`config.mk`:
```
export PLATFORM = asap7
export DESIGN_NAME = updown_counter
export DESIGN_NICKNAME = d
export VERILOG_FILES = /design/src/rtl/updown_counter.sv
export SDC_FILE = /design/constraint.sdc
export NUM_CORES = 1
export LEC_CHECK = 0
export ABC_CLOCK_PERIOD_IN_PS = 670
export CAP_MARGIN = 20
export CORE_MARGIN = 3
export CORE_UTILIZATION = 50
export CORNER = WC
export CTS_CLUSTER_DIAMETER = 8
export CTS_CLUSTER_SIZE = 12
export DETAILED_ROUTE_END_ITERATION = 16
export DONT_BUFFER_PORTS = 1
export PLACE_DENSITY = 0.72
export RECOVER_POWER = 25
export SLEW_MARGIN = 20
export SYNTH_ARGS = -nofsm -noshare
export SYNTH_HDL_FRONTEND = slang
export SYNTH_SLANG_ARGS = --single-unit
```
`constraint.sdc`:
```
# times in ps, capacitances in fF
create_clock -name clk -period 670 [get_ports clk]
set_input_delay 134 -clock clk [delete_from_list [all_inputs] [get_ports clk]]
set_output_delay 134 -clock clk [all_outputs]
set_load 5 [all_outputs]
```
`src/rtl/updown_counter.sv`:
```
// Parametrised synchronous up/down counter with limit, parallel load, wrap/saturate mode and terminal-count pulse.
// Optional wrap-event counter output `wrap_count` is built only when UDC_WRAPCNT_EN is defined.
module updown_counter #(
  parameter int              WIDTH     = 4,
  parameter logic [WIDTH-1:0] RESET_VAL = {WIDTH{1'b1}},
  parameter int              WRAP_W    = 8
) (
  input  logic             clk,
  input  logic             reset,
  input  logic             en,
  input  logic             up,
  input  logic             load,
  input  logic [WIDTH-1:0] load_val,
  input  logic [WIDTH-1:0] limit,
  input  logic             sat,
  output logic [WIDTH-1:0] counter,
  output logic             tc,
  output logic             zero,
  output logic             at_limit
`ifdef UDC_WRAPCNT_EN
  ,
  output logic [WRAP_W-1:0] wrap_count
`endif
);

  logic [WIDTH-1:0] next_count;
  logic [WIDTH-1:0] load_clamped;
  logic             boundary;

  // NOTE: every signal written here gets a default first, so no path can leave it unassigned and infer a latch.
  always_comb begin
    next_count = counter;
    boundary   = 1'b0;
    if (up) begin
      if (counter >= limit) begin
        boundary   = 1'b1;
        next_count = sat ? limit : '0;
      end else begin
        next_count = counter + 1'b1;
      end
    end else begin
      if (counter == '0) begin
        boundary   = 1'b1;
        next_count = sat ? '0 : limit;
      end else if (counter > limit) begin
        // Pulling an out-of-range count back into range is a correction, not a boundary event.
        next_count = limit;
      end else begin
        next_count = counter - 1'b1;
      end
    end
  end

  assign load_clamped = (load_val < limit) ? load_val : limit;

  // NOTE: sequential state uses non-blocking assignments so every register samples pre-edge values.
  always_ff @(posedge clk) begin
    if (reset) begin
      counter <= RESET_VAL;
      tc      <= 1'b0;
    end else if (load) begin
      counter <= load_clamped;
      tc      <= 1'b0;
    end else if (en) begin
      counter <= next_count;
      tc      <= boundary;
    end else begin
      tc      <= 1'b0;
    end
  end

  assign zero     = (counter == '0);
  assign at_limit = (counter >= limit);

`ifdef UDC_WRAPCNT_EN
  always_ff @(posedge clk) begin
    if (reset || load) begin
      wrap_count <= '0;
    end else if (en && boundary && !sat && (wrap_count != {WRAP_W{1'b1}})) begin
      wrap_count <= wrap_count + 1'b1;
    end
  end
`else
  localparam int unused_wrap_w = WRAP_W;
`endif

endmodule

```
## Yosys cells after proc, flatten, opt, wreduce, memory -nomap -nowiden

Cells that the tools add are included.

| storage, ports and cells | value |
|---|---|
| register bits | 5 |
| bits of input ports | 14 |
| logic and storage cells | 23 |

| cells by class | value |
|---|---|
| add/subtract/negate cells | 2 |
| magnitude comparators | 3 |
| mux-type cells | 12 |
| bitwise logic cells | 1 |
| reductions and logical operators | 3 |

Operator list:

| cell | number |
|---|---|
| 2-to-1 mux 4 bit | 9 |
| adder 4 x 1 -> 4 bit, second input constant | 1 |
| greater-or-equal comparator 4 bit | 1 |
| > comparator 4 bit | 1 |
| zero test 4 bit | 1 |
| < comparator 4 bit | 1 |
| subtractor 4 x 1 -> 4 bit, second input constant | 1 |
| 2-to-1 mux 1 bit | 3 |
| OR reduction 3 bit | 1 |
| nonzero test 2 bit | 1 |
| NOT 1 bit | 1 |

## Depth between registers and ports, before layout

Gate-level depths: netlist (run 1).

| depth | value |
|---|---|
| depth in word-level cells | 6 |
| depth in mapped cells | 8 |
| mapped depth without buffers | 6 |

## Worst setup path before layout (run 1)

No wires, ideal clock.

| timing | value |
|---|---|
| path type | input -> register |
| start point | in limit[1] |
| end point | reg counter[1] |
| arrival | 464.1 ps |
| required time | 641.4 ps |
| setup slack | 177.3 ps |
| stages | 8 |
| path buffers | 2 |
| cells stage by stage | BUFx6f > OA211x2 > OR4x1 > NAND2x2 > BUFx12f > AND4x1 > OA22x2 > OA33x2 |

| between the ends | value |
|---|---|
| elaborated cells on any way between the ends | 12 |

RTL lines:

| what | line | text |
|---|---|---|
| start, declared | 14 | `input logic [WIDTH-1:0] limit,` |
| greater-or-equal comparator 4 bit | - |  |
| named net at_limit | 19 | `output logic at_limit` |
| 2-to-1 mux 4 bit | 35 | `if (counter >= limit) begin` |
| 2-to-1 mux 4 bit | 34 | `if (up) begin` |
| 2-to-1 mux 4 bit | 64 | `end else if (en) begin` |
| 2-to-1 mux 4 bit | 61 | `end else if (load) begin` |
| end signal, assigned | 62 | `counter <= load_clamped;` |
| end signal, assigned | 65 | `counter <= next_count;` |
| end, declared | 16 | `output logic [WIDTH-1:0] counter,` |

The timed path passes the listed nets, and every way through them passes these cells. The select of a mux whose other input is x is not followed.
A chain may end at the register's enable or synchronous reset.

## Worst setup path after layout (run 1)

| timing | value |
|---|---|
| start point | reg counter[0] |
| end point | out at_limit |

| between the ends | value |
|---|---|
| cells in the longest elaborated chain, start to end | 1 |

Ends and longest elaborated chain:

| what | line | text |
|---|---|---|
| greater-or-equal comparator 4 bit | 73 | `assign at_limit = (counter >= limit);` |
| end, declared | 19 |  |

No other way between the ends.

==> results.sh, run 1 <==
export IMPL_fin_worst_skew_ps=2.28
export IMPL_critical_path_required_ps=536
export IMPL_grt_setup_unrepaired="no"
export IMPL_longest_individual_stage_delay_on_the_worst_path_ps=125
export IMPL_count_of_fill_cells_added_during_filler_insertion=127
export IMPL_period_needed_ps=550
export IMPL_path_max_fanout=11
export IMPL_die_h_um=11.1
export IMPL_worstPathCellList="OA211x2, OR4x1, NAND2x2"
export IMPL_finalSetupViolCount=0
export IMPL_top_level_ports=21
export IMPL_peak_supply_drop_mv=2.00
export IMPL_post_cts_setup_bufs=0
export IMPL_cpLargestDelayFamily="simple AND/OR/NAND/NOR gates"
export IMPL_fin_crit_sh_pct=82.1
export IMPL_buffer_ports_inserted=0
export IMPL_commonest_cells_after_routing_fill_and_taps_aside="INVx1 (14), AND3x1 (9), AO21x1 (9)"
export IMPL_yosysSeqAreaShare_pct=11.4
export IMPL_drt_iter0_drc=15
export IMPL_clockBufferDepth=2
export IMPL_floorplan_die_width_um=11.1
export IMPL_avgRoutedWirePerCell_um=2.15
export IMPL_timing_hold_violations_final=0
export IMPL_max_slew_worst_pin_slew_ps=151
export IMPL_coreArea_um2=23.1
export IMPL_final_cell_area_um2=12.7
export IMPL_placed_cells=139
export IMPL_routabilityCongestion=0.494
export IMPL_maxClockFrequency_mhz=1820
export IMPL_hpwl_after_detailed_placement_um=250
export IMPL_final_setup_tns_ps=0
export IMPL_ys_ff_latch=5
export IMPL_globalRouteTotalUtil_pct=2.99
export IMPL_synth_warnings=1
export IMPL_most_common_cell_after_layout_fill_and_taps_aside="INVx1"
export IMPL_drt_drc_violations_left=0
export IMPL_cts_tree="done"
export IMPL_post_synth_instance_area_um2=12.8
export IMPL_totalWireLength_um=307
export IMPL_grt_max_degree=12
export IMPL_yosys_area_top_type="DFFHQNx1"
export IMPL_synth_area_top_cells="DFFHQNx1 (11%), BUFx6f (6.8%), AND3x1 (6.2%), AO21x1 (6.2%), OAI21x1 (5.5%)"
export IMPL_htree_levels=1
export IMPL_worstPathArrival_ps=416
export IMPL_via_density=7.31
export IMPL_run_status="finished, final reports clean"
export IMPL_power_static_leakage_nw=121
export IMPL_drive_above_1_share_pct=30.3
export IMPL_cts_hold_buf=0
export IMPL_synth_top_area_share_pct=11.4
export IMPL_cpMaxStageDelayCell="DFFHQNx1"
export IMPL_syn_to_final_growth_pct=-1.14
export IMPL_count_of_cell_types_in_the_netlist=33
export IMPL_filler_free_cell_count_of_the_finished_design=143
export IMPL_cts_buffers_inserted=3
export IMPL_number_of_diodes=0
export IMPL_cp_start_kind="flip-flop"
export IMPL_timing_setup_critical_path_class="flip-flop to primary output"
export IMPL_clk_pin_slew_worst_paths_ps=19
export IMPL_grt_overflow_total=0
export IMPL_power_density_nw_per_um2=2750
export IMPL_dr_total_vias=1045
export IMPL_grt_pass1_wl_um=469
export IMPL_synthesis_instances=115
export IMPL_min_path_type="primary input to flip-flop"
export IMPL_antenna_violating_nets_post_route=0
export IMPL_clk_insertion_delay_late_ps=54
export IMPL_avgSynthCellArea_um2=0.111
export IMPL_timing_critical_path_buf_inv=0
export IMPL_ctsRootBufferMaster="BUFx2"
export IMPL_cts_num_sinks=5
export IMPL_critical_path_endpoint_type="primary output"
export IMPL_slew_violations=0
export IMPL_detail_route_first_pass_iterations=3
export IMPL_via_count_of_the_first_global_routing_pass=958
export IMPL_post_cts_resized_instances=0
export IMPL_final_net_count=124
export IMPL_synth_net_count=129
export IMPL_detailed_place_area_um2=12.4
export IMPL_drv_max_cap_violation_count=0
export IMPL_design_die_area_um2=122
export IMPL_placementRows=17
export IMPL_start_util_pct=55.5
export IMPL_relSlewSlack_pct=53.0
## through the flow
step	util [%]	worst slack (ps)	power, mW	hold WS [ps]
2_1_floorplan	-	177	0.0297	138
3_3_place_gp	53.6	164	0.0271	140
4_1_cts	54.9	121	0.0348	81.2
5_1_grt	54.9	105	0.0361	79.6
3_5_place_dp	53.6	157	0.0272	140
6_report	54.9	120	0.0348	80.1
## flip-flops by register name (all words and copies together) (netlist names)
register / count
tc: 1
counter: 4
## power breakdown
part / switching, mW / total (mW) / leakage (nW) / internal, mW
sequential: 0.00207 / 0.00995 / 15.8 / 0.00786
clock: 0.00303 / 0.00768 / 3.77 / 0.00465
combinational: 0.00831 / 0.0172 / 102 / 0.00875
## synthesized netlist by cell type
cell and number:
AO33x2 2, AND4x1 3, OAI22x1 1, OR2x2 5, XOR2x2 1, AOI211x1 3
MAJx2 2, BUFx3 2, AO22x1 1, NOR2x1 3, AO21x1 9, AND3x1 9
BUFx6f 6, AO21x2 1, AO221x1 1, INVx1 14, OA211x2 3, NAND2x1 6
OR4x1 3, XNOR2x1 2, XNOR2x2 2, BUFx12f 1, NAND2x2 1, OA21x2 3
OAI21x1 6, OR3x1 7, OA33x2 1, AO32x1 3, OA22x2 2, AND2x2 5
BUFx5 1, DFFHQNx1 5, AND4x2 1
## layout make-up
class,count,area [um^2],area share [%]
Sequential cell,5,1.46,11.5
Inverter,14,0.612,4.84
Clock buffer,4,0.292,2.30
Multi-Input combinational cell,86,9.30,73.5
Tap cell,34,0.991,7.83
## path summary, 6_finish.rpt
check | start | end | slack, ps | depth (start not counted)
max reg2reg | counter[0]$_SDFFE_PP1P_ | counter[1]$_SDFFE_PP1P_ | 161 | 6
min reg2reg | counter[0]$_SDFFE_PP1P_ | counter[0]$_SDFFE_PP1P_ | 162 | 2
min | en | tc$_SDFF_PP0_ | 80 | 1
max | counter[0]$_SDFFE_PP1P_ | at_limit | 120 | 3
## metal layers
layer / GRT usage (%) / wire (um) / part of all wire, % / up-vias
M1: - / - / - / 400
M2: 4.82 / 80 / 26 / 531
M3: 5.58 / 139 / 45 / 92
M4: 2.53 / 51 / 17 / 22
M5: 1.93 / 36 / 12 / 0
M6: 0 / 0 / 0 / 0
M7: 0 / 0 / 0 / -
## logic make-up (layout without fill, tap and decap cells)
family                   Yosys count  after routing  share of synthesized area (%)
AO/OA/AOI/OAI                     36             36                           33.4
XOR/XNOR                           5              5                           6.49
adder cells (fa/ha/maj)            2              2                           2.05
buffers and inverters             24             18                           15.9
flip-flops                         5              5                           11.4
AND/OR/NAND/NOR                   43             43                           30.8
No activity file was read; power rests on OpenSTA's default activity.
==> inputs of run 2 (changes only) <==
ABC_CLOCK_PERIOD_IN_PS = 560   (was 670)
clock period = 560 ps   (was 670 ps; I/O delays follow)
==> run 2 against run 1 <==
Effect of this change: final cell count is 2.8% higher; via count shrank 1.5%; critical path type unchanged; register-to-register slack lost 74 ps; largest cell class unchanged; non-clock buffer count rose by 4; sequential power up 7%; critical path depth unchanged; highest routed layer unchanged; sequential share of layout area is 0.26 points lower; design area up 2.3%; clock skew rose by 0.19 ps.
==> results.sh, run 2 (synthesized netlist as in run 1, its figures left out) <==
export IMPL_run_status="finished, final reports clean"
export IMPL_top_level_ports=21
export IMPL_maxClockFrequency_mhz=2040
export IMPL_detailed_place_area_um2=12.7
export IMPL_worstPathArrival_ps=379
export IMPL_clk_pin_slew_worst_paths_ps=19
export IMPL_critical_path_endpoint_type="primary output"
export IMPL_die_h_um=11.1
export IMPL_power_density_nw_per_um2=3260
export IMPL_count_of_fill_cells_added_during_filler_insertion=132
export IMPL_finalSetupViolCount=0
export IMPL_buffer_ports_inserted=0
export IMPL_relSlewSlack_pct=59.1
export IMPL_htree_levels=1
export IMPL_switching_share_pct=38.3
export IMPL_avgRoutedWirePerCell_um=2.06
export IMPL_pwr_share_comb_pct=53.3
export IMPL_globalRouteTotalUtil_pct=3.05
export IMPL_path_max_fanout=11
export IMPL_hpwl_after_detailed_placement_um=254
export IMPL_power_static_leakage_nw=126
export IMPL_drive_above_1_share_pct=32.7
export IMPL_regMostFlops="counter"
export IMPL_final_hold_worst_slack_ps=61.1
export IMPL_floorplan_die_width_um=11.1
export IMPL_routabilityCongestion=0.497
export IMPL_grt_setup_unrepaired="no"
export IMPL_via_density=7.00
export IMPL_share_clk_of_total_power_pct=21.6
export IMPL_min_path_type="primary input to flip-flop"
export IMPL_detail_route_first_pass_iterations=2
export IMPL_slew_violations=0
export IMPL_layout_top_registers="counter: 4 flops, tc: 1 flops"
export IMPL_start_util_pct=55.5
export IMPL_final_net_count=128
export IMPL_clockBufferDepth=2
export IMPL_design_die_area_um2=122
export IMPL_timing_hold_violations_final=0
export IMPL_most_common_cell_after_layout_fill_and_taps_aside="INVx1"
export IMPL_cts_hold_buf=0
export IMPL_placementRows=17
export IMPL_cts_buffers_inserted=3
export IMPL_sequential_power_share_pct=25.1
export IMPL_cts_tree="done"
export IMPL_cts_num_sinks=5
export IMPL_final_setup_tns_ps=0
export IMPL_fin_worst_skew_ps=2.47
export IMPL_drt_iter0_drc=26
export IMPL_period_needed_ps=491
export IMPL_drv_max_cap_violation_count=0
export IMPL_cell_internal_pwr_mw=0.0259
export IMPL_power_switching_mw=0.0162
export IMPL_totalWireLength_um=303
export IMPL_ctsRootBufferMaster="BUFx2"
export IMPL_dr_total_vias=1029
export IMPL_antenna_violating_nets_post_route=0
export IMPL_syn_to_final_growth_pct=1.14
export IMPL_commonest_cells_after_routing_fill_and_taps_aside="INVx1 (14), AND3x1 (9), AO21x1 (9)"
export IMPL_critical_path_required_ps=448
export IMPL_max_slew_worst_pin_slew_ps=131
export IMPL_post_cts_setup_bufs=0
export IMPL_grt_max_degree=12
export IMPL_fin_crit_sh_pct=87.6
export IMPL_timing_setup_critical_path_class="flip-flop to primary output"
export IMPL_post_cts_resized_instances=0
export IMPL_drt_drc_violations_left=0
export IMPL_coreArea_um2=23.1
export IMPL_largest_reg_flops=4
export IMPL_fin_total_pwr_mw=0.0422
export IMPL_grt_pass1_wl_um=486
export IMPL_grt_overflow_total=0
export IMPL_final_cell_area_um2=12.9
export IMPL_filler_free_cell_count_of_the_finished_design=147
export IMPL_cp_start_kind="flip-flop"
export IMPL_number_of_diodes=0
export IMPL_via_count_of_the_first_global_routing_pass=962
export IMPL_placed_cells=143
export IMPL_clk_insertion_delay_late_ps=53
export IMPL_peak_supply_drop_mv=1.37
## run 2: changes by cell type in the layout (fill, tap and decap cells not counted)
cell	previous run	this run
BUFx2	4	8
## run 2: layer usage
layer / vias up / track usage (%) / share of wire (%) / wire (um)
M4: 16 / 1.98 / 13 / 39
M2: 521 / 5.84 / 31 / 95
M5: 0 / 1.60 / 11 / 32
M6: 0 / 0 / 0 / 0
M1: 408 / - / - / -
M3: 84 / 5.58 / 45 / 135
M7: - / 0 / 0 / 0
## run 2: cell type report
cell class	count	area, um^2	share of cell area [%]
inverters	14	0.612	4.73
flip-flops and latches	5	1.46	11.3
well taps	34	0.991	7.66
multi-input cells	86	9.30	71.8
repair buffers	4	0.292	2.25
clock buffers	4	0.292	2.25
## run 2: power by group through the flow
stage / clock network (mW) / logic (mW) / registers (mW)
6_report: 0.00911 / 0.0225 / 0.0106
5_1_grt: 0.00955 / 0.0235 / 0.0107
4_1_cts: 0.00916 / 0.0225 / 0.0106
3_5_place_dp: 0 / 0.0225 / 0.0108
3_3_place_gp: 0 / 0.0223 / 0.0108
2_1_floorplan: 0 / 0.0255 / 0.00999
## run 2: worst max-delay path, stage by stage (launching register included)
cell and delay, ps:
DFFHQNx1 126, XNOR2x1 52, OR4x1 77, NAND2x2 67
## run 2: path summary, 6_finish.rpt
kind,startpoint,end,slack [ps],cells after the start
setup / recovery,counter[2]$_SDFFE_PP1P_,at_limit,69,3
hold / removal,en,tc$_SDFF_PP0_,61,1
setup reg to reg,counter[2]$_SDFFE_PP1P_,counter[1]$_SDFFE_PP1P_,87,6
hold reg to reg,counter[0]$_SDFFE_PP1P_,counter[0]$_SDFFE_PP1P_,160,3
## run 2: stage by stage
step,worst slack [ps],util (%)
6_report,69.5,56.2
5_1_grt,59.4,56.2
4_1_cts,72.4,56.2
3_5_place_dp,85.8,54.9
3_3_place_gp,94.6,54.9
2_1_floorplan,89.3,-
